==> src/rtl/stack_machine_pkg.sv <==
// Shared opcodes, FSM states and Q-format defaults
// for the RPN stack machine used by the function plotter.
package stack_machine_pkg;

  localparam int DATA_WIDTH_DEF = 16;
  localparam int FRAC_BITS_DEF  = 8;
  localparam int SIZE_DEF       = 64;

  localparam logic [2:0] OP_PUSH_IMM = 3'd0;
  localparam logic [2:0] OP_PUSH_X   = 3'd1;
  localparam logic [2:0] OP_ADD      = 3'd2;
  localparam logic [2:0] OP_SUB      = 3'd3;
  localparam logic [2:0] OP_MUL      = 3'd4;
  localparam logic [2:0] OP_END      = 3'd7;

  typedef enum logic [1:0] {
    S_RUN,
    S_BINOP,
    S_ENDRD,
    S_DRAIN
  } state_t;

  function automatic logic is_push_op(input logic [2:0] op);
    return (op == OP_PUSH_IMM) || (op == OP_PUSH_X);
  endfunction

  function automatic logic is_bin_op(input logic [2:0] op);
    return (op == OP_ADD) || (op == OP_SUB) || (op == OP_MUL);
  endfunction

endpackage

==> src/rtl/stack_machine_if.sv <==
// Instruction stream (valid/ready) plus result pulse.
// master: instruction producer / result consumer; slave: core.
interface stack_machine_if #(
  parameter int DATA_WIDTH = 16
);
  logic                  instr_valid;
  logic                  instr_ready;
  logic [2:0]            instr_opcode;
  logic [DATA_WIDTH-1:0] instr_imm;
  logic                  result_valid;
  logic [DATA_WIDTH-1:0] result;
  logic                  result_error;

  modport master (
    output instr_valid, instr_opcode, instr_imm,
    input  instr_ready, result_valid, result, result_error
  );

  modport slave (
    input  instr_valid, instr_opcode, instr_imm,
    output instr_ready, result_valid, result, result_error
  );
endinterface

==> src/rtl/stack_machine_alu.sv <==
// Combinational ADD/SUB/MUL; a = top, b = second entry.
// MUL is signed fixed-point, shifted by FRAC_BITS, wrapping.
module stack_machine_alu
  import stack_machine_pkg::*;
#(
  parameter int DATA_WIDTH = DATA_WIDTH_DEF,
  parameter int FRAC_BITS  = FRAC_BITS_DEF
) (
  input  logic [2:0]            op,
  input  logic [DATA_WIDTH-1:0] a,
  input  logic [DATA_WIDTH-1:0] b,
  output logic [DATA_WIDTH-1:0] y
);

  localparam int PW = 2 * DATA_WIDTH;

  logic signed [PW-1:0] a_w;
  logic signed [PW-1:0] b_w;
  logic signed [PW-1:0] prod;

  assign a_w  = {{DATA_WIDTH{a[DATA_WIDTH-1]}}, a};
  assign b_w  = {{DATA_WIDTH{b[DATA_WIDTH-1]}}, b};
  assign prod = b_w * a_w;

  always_comb begin
    y = b + a;
    unique case (op)
      OP_SUB:  y = b - a;
      OP_MUL:  y = DATA_WIDTH'(prod >>> FRAC_BITS);
      default: y = b + a;
    endcase
  end

endmodule

==> src/rtl/stack_machine_core.sv <==
// RPN evaluator: FSM, stack pointer and stack memory port muxing.
// Ports: clk/rst, bus (instr stream + result), x, stack mem A/B.
module stack_machine_core
  import stack_machine_pkg::*;
#(
  parameter int  DATA_WIDTH = DATA_WIDTH_DEF,
  parameter int  SIZE       = SIZE_DEF,
  parameter int  FRAC_BITS  = FRAC_BITS_DEF,
  localparam int ADDR_WIDTH = $clog2(SIZE),
  localparam int SP_WIDTH   = ADDR_WIDTH + 1
) (
  input  logic                  clk,
  input  logic                  rst,
  stack_machine_if.slave        bus,
  input  logic [DATA_WIDTH-1:0] x,
  output logic [ADDR_WIDTH-1:0] mem_a_addr,
  output logic                  mem_a_write_enable,
  output logic [DATA_WIDTH-1:0] mem_a_write_data,
  input  logic [DATA_WIDTH-1:0] mem_a_read_data,
  output logic [ADDR_WIDTH-1:0] mem_b_addr,
  input  logic [DATA_WIDTH-1:0] mem_b_read_data
);

  state_t                state;
  logic [SP_WIDTH-1:0]   sp;
  logic                  err;
  logic [2:0]            op_q;
  logic                  res_vld;
  logic [DATA_WIDTH-1:0] res;
  logic                  res_err;
  logic [DATA_WIDTH-1:0] alu_y;

  logic       accept;
  logic [2:0] opc;
  logic       is_push;
  logic       is_bin;
  logic       is_end;
  logic       sp_full;
  logic       sp_lt2;
  logic       sp_one;
  logic       fail_end;

  assign bus.instr_ready  = (state == S_RUN) || (state == S_DRAIN);
  assign bus.result_valid = res_vld;
  assign bus.result       = res;
  assign bus.result_error = res_err;

  assign accept  = bus.instr_valid && bus.instr_ready;
  assign opc     = bus.instr_opcode;
  assign is_push = is_push_op(opc);
  assign is_bin  = is_bin_op(opc);
  assign is_end  = (opc == OP_END);
  assign sp_full = (sp == SP_WIDTH'(SIZE));
  assign sp_lt2  = (sp < SP_WIDTH'(2));
  assign sp_one  = (sp == SP_WIDTH'(1));

  // err is only ever set on the way into DRAIN, so any END
  // taken while draining lands here too.
  assign fail_end = accept && is_end && (err || !sp_one);

  stack_machine_alu #(
    .DATA_WIDTH (DATA_WIDTH),
    .FRAC_BITS  (FRAC_BITS)
  ) u_alu (
    .op (op_q),
    .a  (mem_a_read_data),
    .b  (mem_b_read_data),
    .y  (alu_y)
  );

  always_comb begin
    mem_a_addr         = ADDR_WIDTH'(sp);
    mem_b_addr         = ADDR_WIDTH'(sp - SP_WIDTH'(2));
    mem_a_write_enable = 1'b0;
    mem_a_write_data   = bus.instr_imm;
    unique case (state)
      S_RUN: begin
        if (accept) begin
          unique case (1'b1)
            is_push: begin
              mem_a_write_enable = !sp_full;
              if (opc == OP_PUSH_X) mem_a_write_data = x;
            end
            is_bin:  mem_a_addr = ADDR_WIDTH'(sp - SP_WIDTH'(1));
            is_end:  mem_a_addr = '0;
            default: ;
          endcase
        end
      end
      S_BINOP: begin
        mem_a_addr         = ADDR_WIDTH'(sp - SP_WIDTH'(2));
        mem_a_write_enable = 1'b1;
        mem_a_write_data   = alu_y;
      end
      default: ;
    endcase
  end

  always_ff @(posedge clk) begin
    if (rst) begin
      state   <= S_RUN;
      sp      <= '0;
      err     <= 1'b0;
      op_q    <= OP_ADD;
      res_vld <= 1'b0;
      res     <= '0;
      res_err <= 1'b0;
    end else begin
      res_vld <= 1'b0;
      if (fail_end) begin
        res     <= '0;
        res_err <= 1'b1;
        res_vld <= 1'b1;
        sp      <= '0;
        err     <= 1'b0;
        state   <= S_RUN;
      end else begin
        unique case (state)
          S_RUN: begin
            if (accept) begin
              unique case (1'b1)
                is_push: begin
                  if (sp_full) begin
                    err   <= 1'b1;
                    state <= S_DRAIN;
                  end else begin
                    sp <= sp + SP_WIDTH'(1);
                  end
                end
                is_bin: begin
                  if (sp_lt2) begin
                    err   <= 1'b1;
                    state <= S_DRAIN;
                  end else begin
                    op_q  <= opc;
                    state <= S_BINOP;
                  end
                end
                is_end:  state <= S_ENDRD;
                default: begin
                  err   <= 1'b1;
                  state <= S_DRAIN;
                end
              endcase
            end
          end
          S_BINOP: begin
            sp    <= sp - SP_WIDTH'(1);
            state <= S_RUN;
          end
          S_ENDRD: begin
            res     <= mem_a_read_data;
            res_err <= 1'b0;
            res_vld <= 1'b1;
            sp      <= '0;
            state   <= S_RUN;
          end
          default: ;
        endcase
      end
    end
  end

endmodule

==> src/flat_wrapper.sv <==
// flat-port wrapper written by rule: the top's interface ports become plain ports
module stack_machine_core_flat import stack_machine_pkg::*;
#(
  parameter int  DATA_WIDTH = DATA_WIDTH_DEF,
  parameter int  SIZE       = SIZE_DEF,
  parameter int  FRAC_BITS  = FRAC_BITS_DEF,
  localparam int ADDR_WIDTH = $clog2(SIZE),
  localparam int SP_WIDTH   = ADDR_WIDTH + 1
)
  (clk, rst, x, mem_a_addr, mem_a_write_enable, mem_a_write_data, mem_a_read_data, mem_b_addr, mem_b_read_data, bus_instr_valid, bus_instr_opcode, bus_instr_imm, bus_instr_ready, bus_result_valid, bus_result, bus_result_error);
  stack_machine_if #(.DATA_WIDTH(DATA_WIDTH)) bus_i ();
  input  logic clk;
  input  logic rst;
  input  logic [DATA_WIDTH-1:0] x;
  output logic [ADDR_WIDTH-1:0] mem_a_addr;
  output logic mem_a_write_enable;
  output logic [DATA_WIDTH-1:0] mem_a_write_data;
  input  logic [DATA_WIDTH-1:0] mem_a_read_data;
  output logic [ADDR_WIDTH-1:0] mem_b_addr;
  input  logic [DATA_WIDTH-1:0] mem_b_read_data;
  input wire logic [$bits(bus_i.instr_valid)-1:0] bus_instr_valid;
  input wire logic [$bits(bus_i.instr_opcode)-1:0] bus_instr_opcode;
  input wire logic [$bits(bus_i.instr_imm)-1:0] bus_instr_imm;
  output wire logic [$bits(bus_i.instr_ready)-1:0] bus_instr_ready;
  output wire logic [$bits(bus_i.result_valid)-1:0] bus_result_valid;
  output wire logic [$bits(bus_i.result)-1:0] bus_result;
  output wire logic [$bits(bus_i.result_error)-1:0] bus_result_error;
  assign bus_i.instr_valid = bus_instr_valid;
  assign bus_i.instr_opcode = bus_instr_opcode;
  assign bus_i.instr_imm = bus_instr_imm;
  assign bus_instr_ready = bus_i.instr_ready;
  assign bus_result_valid = bus_i.result_valid;
  assign bus_result = bus_i.result;
  assign bus_result_error = bus_i.result_error;
  stack_machine_core #(.DATA_WIDTH(DATA_WIDTH), .SIZE(SIZE), .FRAC_BITS(FRAC_BITS)) u_core (.clk(clk), .rst(rst), .bus(bus_i), .x(x), .mem_a_addr(mem_a_addr), .mem_a_write_enable(mem_a_write_enable), .mem_a_write_data(mem_a_write_data), .mem_a_read_data(mem_a_read_data), .mem_b_addr(mem_b_addr), .mem_b_read_data(mem_b_read_data));
endmodule
==> config.mk <==
export PLATFORM = ihp-sg13g2
export DESIGN_NAME = stack_machine_core_flat
export DESIGN_NICKNAME = d
export VERILOG_FILES = /design/src/rtl/stack_machine_pkg.sv /design/src/rtl/stack_machine_if.sv /design/src/rtl/stack_machine_alu.sv /design/src/rtl/stack_machine_core.sv /design/src/flat_wrapper.sv
export SDC_FILE = /design/constraint.sdc
export NUM_CORES = 1
export LEC_CHECK = 0
export ABC_AREA = 0
export BUFFER_PORTS_ARGS = -buffer_cell sg13g2_buf_4
export CAP_MARGIN = 20
export CORE_AREA = 22 22 218 270
export CTS_CLUSTER_SIZE = 7
export DETAILED_ROUTE_END_ITERATION = 6
export DIE_AREA = 0 0 240 292
export PLACE_DENSITY = 0.74
export SYNTH_ARGS = -nofsm -noshare
export SYNTH_HDL_FRONTEND = slang
export SYNTH_HIERARCHICAL = 1
export SYNTH_SLANG_ARGS = --single-unit
==> constraint.sdc <==
create_clock -name clk -period 5.4 [get_ports clk]
set_input_delay 0.54 -clock clk [delete_from_list [all_inputs] [get_ports clk]]
set_output_delay 0.54 -clock clk [all_outputs]
set_load 0.02 [all_outputs]
### Yosys cells after proc, flatten, opt, wreduce, memory -nomap -nowiden

Cells that the tools add are included.

| operators by class | value |
|---|---|
| add/sub/neg operators | 5 |
| $mul | 1 |
| divide/modulo/power cells | 0 |
| $lt $le $gt $ge | 1 |
| equal/unequal tests | 18 |
| shift-type cells | 0 |
| muxes and demuxes | 27 |
| bitwise logic cells | 3 |
| reduce and logical (&&, ||, !) cells | 21 |

Operator list:

| operator | count |
|---|---|
| one-hot mux 16 bit (2 select lines) | 2 |
| 2-to-1 mux 16 bit | 3 |
| multiplier 16 x 16 -> 24 bit | 1 |
| one-hot mux 6 bit (2 select lines) | 2 |
| 2-to-1 mux 7 bit | 3 |
| one-hot mux 7 bit (3 select lines) | 1 |
| adder 16 bit | 1 |
| subtractor 16 bit | 1 |
| AND reduction 5 bit | 2 |
| == test 3 x 2 -> 1 bit, second input constant | 3 |
| == test 3 bit, second input constant | 3 |
| 2-to-1 mux 1 bit | 8 |
| adder 7 x 1 -> 7 bit, second input constant | 1 |
| == test 7 x 1 -> 1 bit, second input constant | 1 |
| == test 7 bit, second input constant | 1 |
| less-than comparator 7 x 2 -> 1 bit, second input constant | 1 |
| subtractor 7 x 1 -> 7 bit, second input constant | 1 |
| 2-to-1 mux 2 bit | 3 |
| 2-to-1 mux 6 bit | 1 |
| != test 2 bit, second input constant | 3 |
| one-hot mux 2 bit (3 select lines) | 1 |
| subtractor 6 x 2 -> 6 bit, second input constant | 1 |
| logical OR 1 bit | 5 |
| == test 2 bit, second input constant | 2 |
| other kinds (17) | 25 |

| word-level totals | value |
|---|---|
| register bits | 31 |
| latch bits | 0 |
| memory bits (writable) | 0 |
| memory bits (read-only) | 0 |
| input bits | 70 |
| output and inout port bits | 48 |
| memories kept | 0 |

### Depth between registers and ports, before layout

Gate-level depths: netlist (run 1).

| logic depth | value |
|---|---|
| depth in word-level cells | 7 |
| gate-level depth with buffers | 32 |

### Hierarchy

The synthesis (run 1) kept the hierarchy.

By module, submodules not included:

| module | instances | cells an instance | area an instance (um^2) |
|---|---|---|---|
| stack_machine_alu | 1 | 1892 | 19627.2 |
| stack_machine_core | 1 | 302 | 4097.8 |

### Worst setup path before layout (run 1)

OpenSTA, ideal clock, no wires.

| path | value |
|---|---|
| path type | input-to-output |
| from | input mem_b_read_data[4] |
| to | output mem_a_write_data[15] |
| arrival time | 3684 ps |
| setup slack | 1176 ps |
| cell stages on the path | 30 |
| buffers on the path | 5 |
| cell sequence | buf_8 > buf_16 > nand2_2 > and2_1 > o21ai_1 > xnor2_1 > xor2_1 > buf_2 > xor2_1 > xnor2_1 > xor2_1 > xnor2_1 > xor2_1 > nor3_1 > a221oi_1 > buf_4 > a21oi_2 > or2_1 > buf_2 > a21o_1 > a21oi_1 > o21ai_1 > a221oi_1 > nand3_1 > nor2b_1 > o21ai_1 > xnor2_1 > mux2_1 > a22oi_1 > o21ai_1 |

| between the ends | value |
|---|---|
| cells in the longest elaborated chain, start to end | 3 |
| elaborated cells between the ends (all ways) | 5 |
| those cells by class | 2 x add/sub; 1 x mul; 2 x mux |

Ends and longest elaborated chain:

| item | line | text |
|---|---|---|
| from (decl) | flat_wrapper.sv:20 | `input logic [DATA_WIDTH-1:0] mem_b_read_data;` |
| multiplier 16 x 16 -> 24 bit (tied with other cells) | stack_machine_alu.sv:23 | `assign prod = b_w * a_w;` |
| one-hot mux 16 bit (2 select lines) (*) | stack_machine_alu.sv:27 | `unique case (op)` |
| named net u_core.alu_y[15] | stack_machine_core.sv:31 | `logic [DATA_WIDTH-1:0] alu_y;` |
| one-hot mux 16 bit (2 select lines) (*) | stack_machine_core.sv:76 | `unique case (state)` |
| to (decl) | flat_wrapper.sv:17 | `output logic [DATA_WIDTH-1:0] mem_a_write_data;` |

The timed path passes the listed nets; every way through them passes the cells marked *.

### Final worst setup path (run 1)

| path | value |
|---|---|
| from | input mem_a_read_data[2] |
| to | output mem_a_write_data[15] |

| between the ends | value |
|---|---|
| cells in the longest elaborated chain, start to end | 3 |
| elaborated cells between the ends (all ways) | 5 |
| those cells by class | 2 x add/sub; 1 x mul; 2 x mux |

Ends and longest elaborated chain:

| item | line | text |
|---|---|---|
| from (decl) | flat_wrapper.sv:18 | `input logic [DATA_WIDTH-1:0] mem_a_read_data;` |
| multiplier 16 x 16 -> 24 bit (tied with other cells) | stack_machine_alu.sv:23 |  |
| one-hot mux 16 bit (2 select lines) (*) | stack_machine_alu.sv:27 |  |
| named net u_core.alu_y[15] | stack_machine_core.sv:31 |  |
| one-hot mux 16 bit (2 select lines) (*) | stack_machine_core.sv:76 |  |

Marks and branches as above.

==> impl_metrics.yaml, run 1 <==
outcome:
  run_status: "complete, no violations"
final_layout:
  antenna_cells_inserted: 0
  instances_no_fill: 2312
  num-nets-final: 2383
  layout-drive-gt1-share: 0.0662
  area_growth_pct: 4.11
place:
  detailed_place_hpwl_um: 48800
  globalplace.congestion: 0.579
  numPortBuffers: 117
  place_inst: 2293
detailed_routing:
  initialDrtViolationCount: 1036
  drt.antenna.violating_nets: 0
  wl_per_cell_um: 24.3
  drtPass1Iterations: 5
  metal4WireLength_um: 4990
  num_vias: 14591
  routed-wl-metal3_um: 22700
  detail_route.wirelength.metal2_um: 28400
  vias_per_cell: 6.31
  drc: 0
  route.final.wire_length_um: 56100
power_and_ir_drop:
  power_consumption_w: 0.00465
  worst_vdd_rail_ir_drop_mv: 9.95
  power_leakage_nw: 1560
  power_per_cell_area_nw_per_um2: 188
floorplanning:
  io_pins: 118
  n_tap_cell: 0
  die_outline_area_um2: 70100
  placeableCoreArea_um2: 48100
  fp-row-count: 65
  die-width_um: 240
  starting_density_of_the_core: 0.493
  die_y_um: 292
global_routing:
  grt_pass1_wl_um: 86800
  largest_net_degree_at_the_start_of_global_routing: 9
  grt_antenna_before_repair: 0
  track_usage: 0.103
  vias_in_the_first_global_route: 13200
  groute.layer.metal4.usage: 0.00513
  grt-busiest-layer: "Metal2"
  globalRoutemetal3Util: 0.146
  overflow: 0
  metal2_routing_resource_usage_after_global_routing: 0.279
clocking:
  cts_root_buf: "buf_8"
  clockBufferDepth: 2
  clk_transition_reported_paths_ns: 0.02
  htree_levels: 3
  clkSinkCount: 31
  clkLatencyLatePin_ns: 0.17
  tritoncts: "done"
  numCtsBuffers: 9
timing:
  setup-tns-final_ns: 0
  fin_hold_ws_ns: 0.302
  slew_headroom: 0.839
  max_fanout_violation_count: 0
  setup_violations_final: 0
  max_clock_freq_mhz: 197
  hold_violations: 0
  final_max_slew_viol_count: 0
  min_period_ns: 5.07
  grt_setup_unrepaired: "no"
  period_share: 0.939
  skew_ns: 0.00211
  worst-slew-pin-transition_ns: 0.403
setup_path:
  critical_path.slowest_cell: "xnor2_1"
  critical_path_required_ns: 4.86
  crit_path_start_kind: "input pin"
  critPathMostFrequentCell: "xnor2_1"
  worst_ep_arrival_time_ns: 4.53
  worstSetupEndpointType: "output port"
  crit_type: "input pin to output port"
  ff2ff_setup_slack_ns: 3.61
  critPathMaxFanout: 8
  cpPeakStageDelay_ns: 0.26
logic_synthesis:
  synthDominantAreaCellType: "xnor2_1"
  synthFlopType: "dfrbpq_1"
  synth_seq_area_share: 0.0640
  ys_types: 39
  synth-seq-cells: 31
  most_frequently_used_cell_type_in_the_post_synthesis_netlist: "nand2_1"
  synth.cell_area_um2: 23700
  yosys-top-cells-area: "xnor2_1 (23%), nand2_1 (12%), o21ai_1 (8.3%)"
  synth_common_cells: "nand2_1 (400), xnor2_1 (368), o21ai_1 (216), nor2_1 (153), a21oi_1 (149)"
  synthesis.area_per_instance_um2: 10.8
  netlist.area_leader.share: 0.225
  netlist_instances: 2194
  synth_warnings: 5
worst_hold_path:
  holdCritPathClass: "flip-flop to flip-flop"
job:
  max_cap_violations: 0
## state kept, by name (all words and copies together), names as in the netlist
| name | count |
|---|---|
| u_core/bus.result | 16 |
| u_core/bus.result_error | 1 |
| u_core/bus.result_valid | 1 |
| u_core/err | 1 |
| u_core/op_q | 3 |
| u_core/sp | 7 |
| u_core/state | 2 |
## final timing paths
path | cells after the start | to | from
setup / recovery | 29 | mem_a_write_data[15] | mem_a_read_data[2]
hold / removal | 2 | u_core/bus.result[11]$_SDFFE_PP0P_ | u_core/bus.result[11]$_SDFFE_PP0P_
setup reg to reg | 7 | u_core/bus.result[6]$_SDFFE_PP0P_ | u_core/state[1]$_SDFFE_PP0P_
hold reg to reg | 2 | u_core/bus.result[11]$_SDFFE_PP0P_ | u_core/bus.result[11]$_SDFFE_PP0P_
## cell type report
class | count | area (µm²)
Clock buffer | 9 | 212
Timing Repair Buffer | 269 | 2820
Tie cell | 31 | 225
Sequential cell | 31 | 1520
Clock inverter | 1 | 5.44
Fill cell | 3019 | 23400
Multi-Input combinational cell | 1898 | 19500
Inverter | 73 | 397
## power breakdown
group / switching [W] / total (W) / internal, W
sequential: 0.00000729 / 0.000333 / 0.000325
clock: 0.0000652 / 0.000189 / 0.000122
combinational: 0.00235 / 0.00412 / 0.00178
total: 0.00242 / 0.00465 / 0.00223
## cell usage in the layout (no fill, tap or decap), drive strengths merged
| master | Yosys | layout |
|---|---|---|
| or3 | 6 | 6 |
| nand4 | 26 | 26 |
| tiehi | 1 | 31 |
| nand3 | 36 | 36 |
| nor2 | 156 | 156 |
| or2 | 64 | 64 |
| xnor2 | 368 | 368 |
| nand3b | 8 | 8 |
| a22oi | 49 | 49 |
| inv | 73 | 74 |
| nand2 | 404 | 404 |
| and4 | 4 | 4 |
| a21oi | 154 | 154 |
| dfrbpq | 31 | 31 |
| a221oi | 21 | 21 |
| and2 | 80 | 80 |
| buf | 191 | 278 |
| nor2b | 33 | 33 |
| or4 | 1 | 1 |
| a21o | 42 | 42 |
| and3 | 13 | 13 |
| nor4 | 4 | 4 |
| mux2 | 15 | 15 |
| nand2b | 66 | 66 |
| xor2 | 102 | 102 |
| o21ai | 216 | 216 |
| nor3 | 30 | 30 |
## cells by family after synthesis
logic type / Yosys count / share of synthesized area
AOI/OAI and AO/OA: 482 / 0.200
DFF: 31 / 0.0640
buffers and inverters: 264 / 0.113
and+or+nand+nor: 931 / 0.323
xor gates and xnor gates: 470 / 0.288
muxes: 15 / 0.0115
other: 1 / 0.000306
## routing by layer
layer   share of wire  vias to the layer above
Metal5        0.00057                        -
Metal4          0.089                        7
Metal3           0.40                      706
Metal2           0.51                     6535
Metal1              -                     7343
## critical path: cells and delay by family
family	cells	cell delay, ns
and+or+nand+nor	7	0.70
muxes	1	0.13
xor gates and xnor gates	10	1.67
AOI/OAI and AO/OA	7	0.86
buffers and inverters	4	0.62
## stage by stage
stage | instance area, µm² | setup slack, ns | utilization
global placement | 24400 | 0.446 | 0.507
floorplan | 23900 | 1.18 | -
finish | 24700 | 0.330 | 0.513
detailed placement | 24400 | 0.349 | 0.507
global route | 24700 | 0.00227 | 0.513
CTS | 24600 | 0.337 | 0.512
## timing repair
action / in CTS / in global routing
hold buffers: 0 / 0
endpoints found under the setup margin: 0 / 2
gates resized for setup: 0 / 0
setup buffers: 0 / 9
Note: power is estimated with default switching activity, not from simulation.
==> run 2: changes to the inputs <==
- CORE_AREA: 22 22 218 270 -> 22 22 256 318
- DIE_AREA: 0 0 240 292 -> 0 0 278 340
- PLACE_DENSITY: 0.74 -> 0.58
==> run 2 against run 1 <==
Compared with the run above: critical endpoint unchanged; critical path type unchanged; sequential share of layout area down 0.091 points; via count down 1.2%; clock-buffer cell count unchanged; total power up 6.3%; clock skew up 0.0044 ns; largest power group unchanged.
==> impl_metrics.yaml, run 2 (synthesis results as in run 1) <==
outcome:
  run_status: "complete, no violations"
detailed_routing:
  drtPass1Iterations: 4
  drc: 0
  route.final.wire_length_um: 60500
  vias_per_cell: 6.17
  num_vias: 14417
  initialDrtViolationCount: 911
  wl_per_cell_um: 25.9
  drt.antenna.violating_nets: 0
final_layout:
  layout.cells.most_common: "nand2_1"
  most-common-layout-cells: "nand2_1 (400), xnor2_1 (368), o21ai_1 (216), buf_1 (159), nor2_1 (153)"
  area_growth_pct: 5.67
  largest_register_ffs: 16
  num-nets-final: 2406
  antenna_cells_inserted: 0
  layout-drive-gt1-share: 0.0685
power_and_ir_drop:
  power_frac_clock: 0.068
  power_consumption_w: 0.00494
  power_per_cell_area_nw_per_um2: 197
  power_leakage_nw: 2830
  power_frac_seq: 0.067
  internal-power_w: 0.00240
  power.switching_w: 0.00253
  power.share.combinational: 0.865
  netSwitchingFraction: 0.513
  worst_vdd_rail_ir_drop_mv: 10.7
clocking:
  tritoncts: "done"
  htree_levels: 3
  numCtsBuffers: 9
  cts_root_buf: "buf_16"
  clkLatencyLatePin_ns: 0.16
  clockBufferDepth: 2
  clk_transition_reported_paths_ns: 0.02
  clkSinkCount: 31
setup_path:
  worst_ep_arrival_time_ns: 4.56
  critPathMaxFanout: 8
  crit_type: "input pin to output port"
  critical_path_required_ns: 4.86
  cpPeakStageDelay_ns: 0.22
  worstSetupEndpointType: "output port"
  critPathMostFrequentCell: "xnor2_1"
  crit_path_start_kind: "input pin"
  critical_path.slowest_cell: "a221oi_1"
place:
  pre_cts_ws_ns: 0.267
  globalplace.congestion: 0.559
  detailed_place_hpwl_um: 52200
  numPortBuffers: 117
global_routing:
  overflow: 0
  grt_antenna_before_repair: 0
  grt_pass1_wl_um: 91300
  largest_net_degree_at_the_start_of_global_routing: 9
  vias_in_the_first_global_route: 13549
  track_usage: 0.0817
timing:
  max_fanout_violation_count: 0
  final.setup.worst_slack_ns: 0.302
  setup_violations_final: 0
  max_clock_freq_mhz: 196
  min_period_ns: 5.10
  hold_violations: 0
  worst-slew-pin-transition_ns: 0.466
  period_share: 0.944
  skew_ns: 0.00648
  final_max_slew_viol_count: 0
  slew_headroom: 0.814
floorplanning:
  die_y_um: 340
  die_outline_area_um2: 94500
  fp-row-count: 78
  starting_density_of_the_core: 0.344
  n_tap_cell: 0
  io_pins: 118
  die-width_um: 278
  placeableCoreArea_um2: 68900
worst_hold_path:
  holdCritPathClass: "flip-flop to flip-flop"
job:
  max_cap_violations: 0
[run 2: final timing paths]
check	start	end	slack, ns	cells after the start
worst min register to register	u_core/err$_SDFFE_PP0P_	u_core/err$_SDFFE_PP0P_	0.28	2
worst min-delay path	u_core/err$_SDFFE_PP0P_	u_core/err$_SDFFE_PP0P_	0.28	2
worst max register to register	u_core/state[0]$_SDFFE_PP0P_	u_core/bus.result[5]$_SDFFE_PP0P_	3.43	8
worst max-delay path	mem_a_read_data[2]	mem_a_write_data[15]	0.30	32
[run 2: power by group through the flow]
stage	registers, W	clock network (W)	logic, W
final	0.000332	0.000336	0.00427
after global routing	0.000333	0.000349	0.00473
after CTS	0.000332	0.000338	0.00419
after detailed placement	0.000335	0	0.00416
after global placement	0.000334	0	0.00410
after floorplan	0.000335	0	0.00341
[run 2: cell type report]
class / count / area (µm²)
Timing Repair Buffer: 292 / 3000
Clock buffer: 9 / 408
Tie cell: 31 / 225
Inverter: 73 / 397
Multi-Input combinational cell: 1898 / 19500
Clock inverter: 1 / 5.44
Fill cell: 4692 / 43900
Sequential cell: 31 / 1520
[run 2: what timing repair did]
item / in CTS / in global routing
endpoints found under the setup margin: 0 / 3
setup buffers: 0 / 19
hold buffers: 0 / 0
resized for setup: 0 / 1
[run 2: layer usage]
layer / up-vias / GRT usage / routed length (µm)
Metal1: 7381 / - / -
Metal2: 6597 / 0.214 / 32100
Metal3: 439 / 0.120 / 25100
Metal4: 0 / 0.00271 / 3320
Metal5: - / 0 / 0
[run 2: critical path: cells and delay by family]
kind	cells	cell delay (ns)
XOR/XNOR	10	1.49
multiplexers	1	0.17
buffers and inverters	7	0.92
AND/OR/NAND/NOR	7	0.64
AO/OA/AOI/OAI	7	0.82
[run 2: metrics by stage]
stage,setup TNS (ns),cell area [µm²],hold WS (ns),util,instances
finish,0,25100,0.282,0.364,2335
global route,-0.0127,25100,0.315,0.364,2335
CTS,0,24900,0.285,0.362,2316
detailed placement,0,24500,0.279,0.356,2306
global placement,0,24500,0.280,0.356,2306
floorplan,0,23900,0.262,-,2224
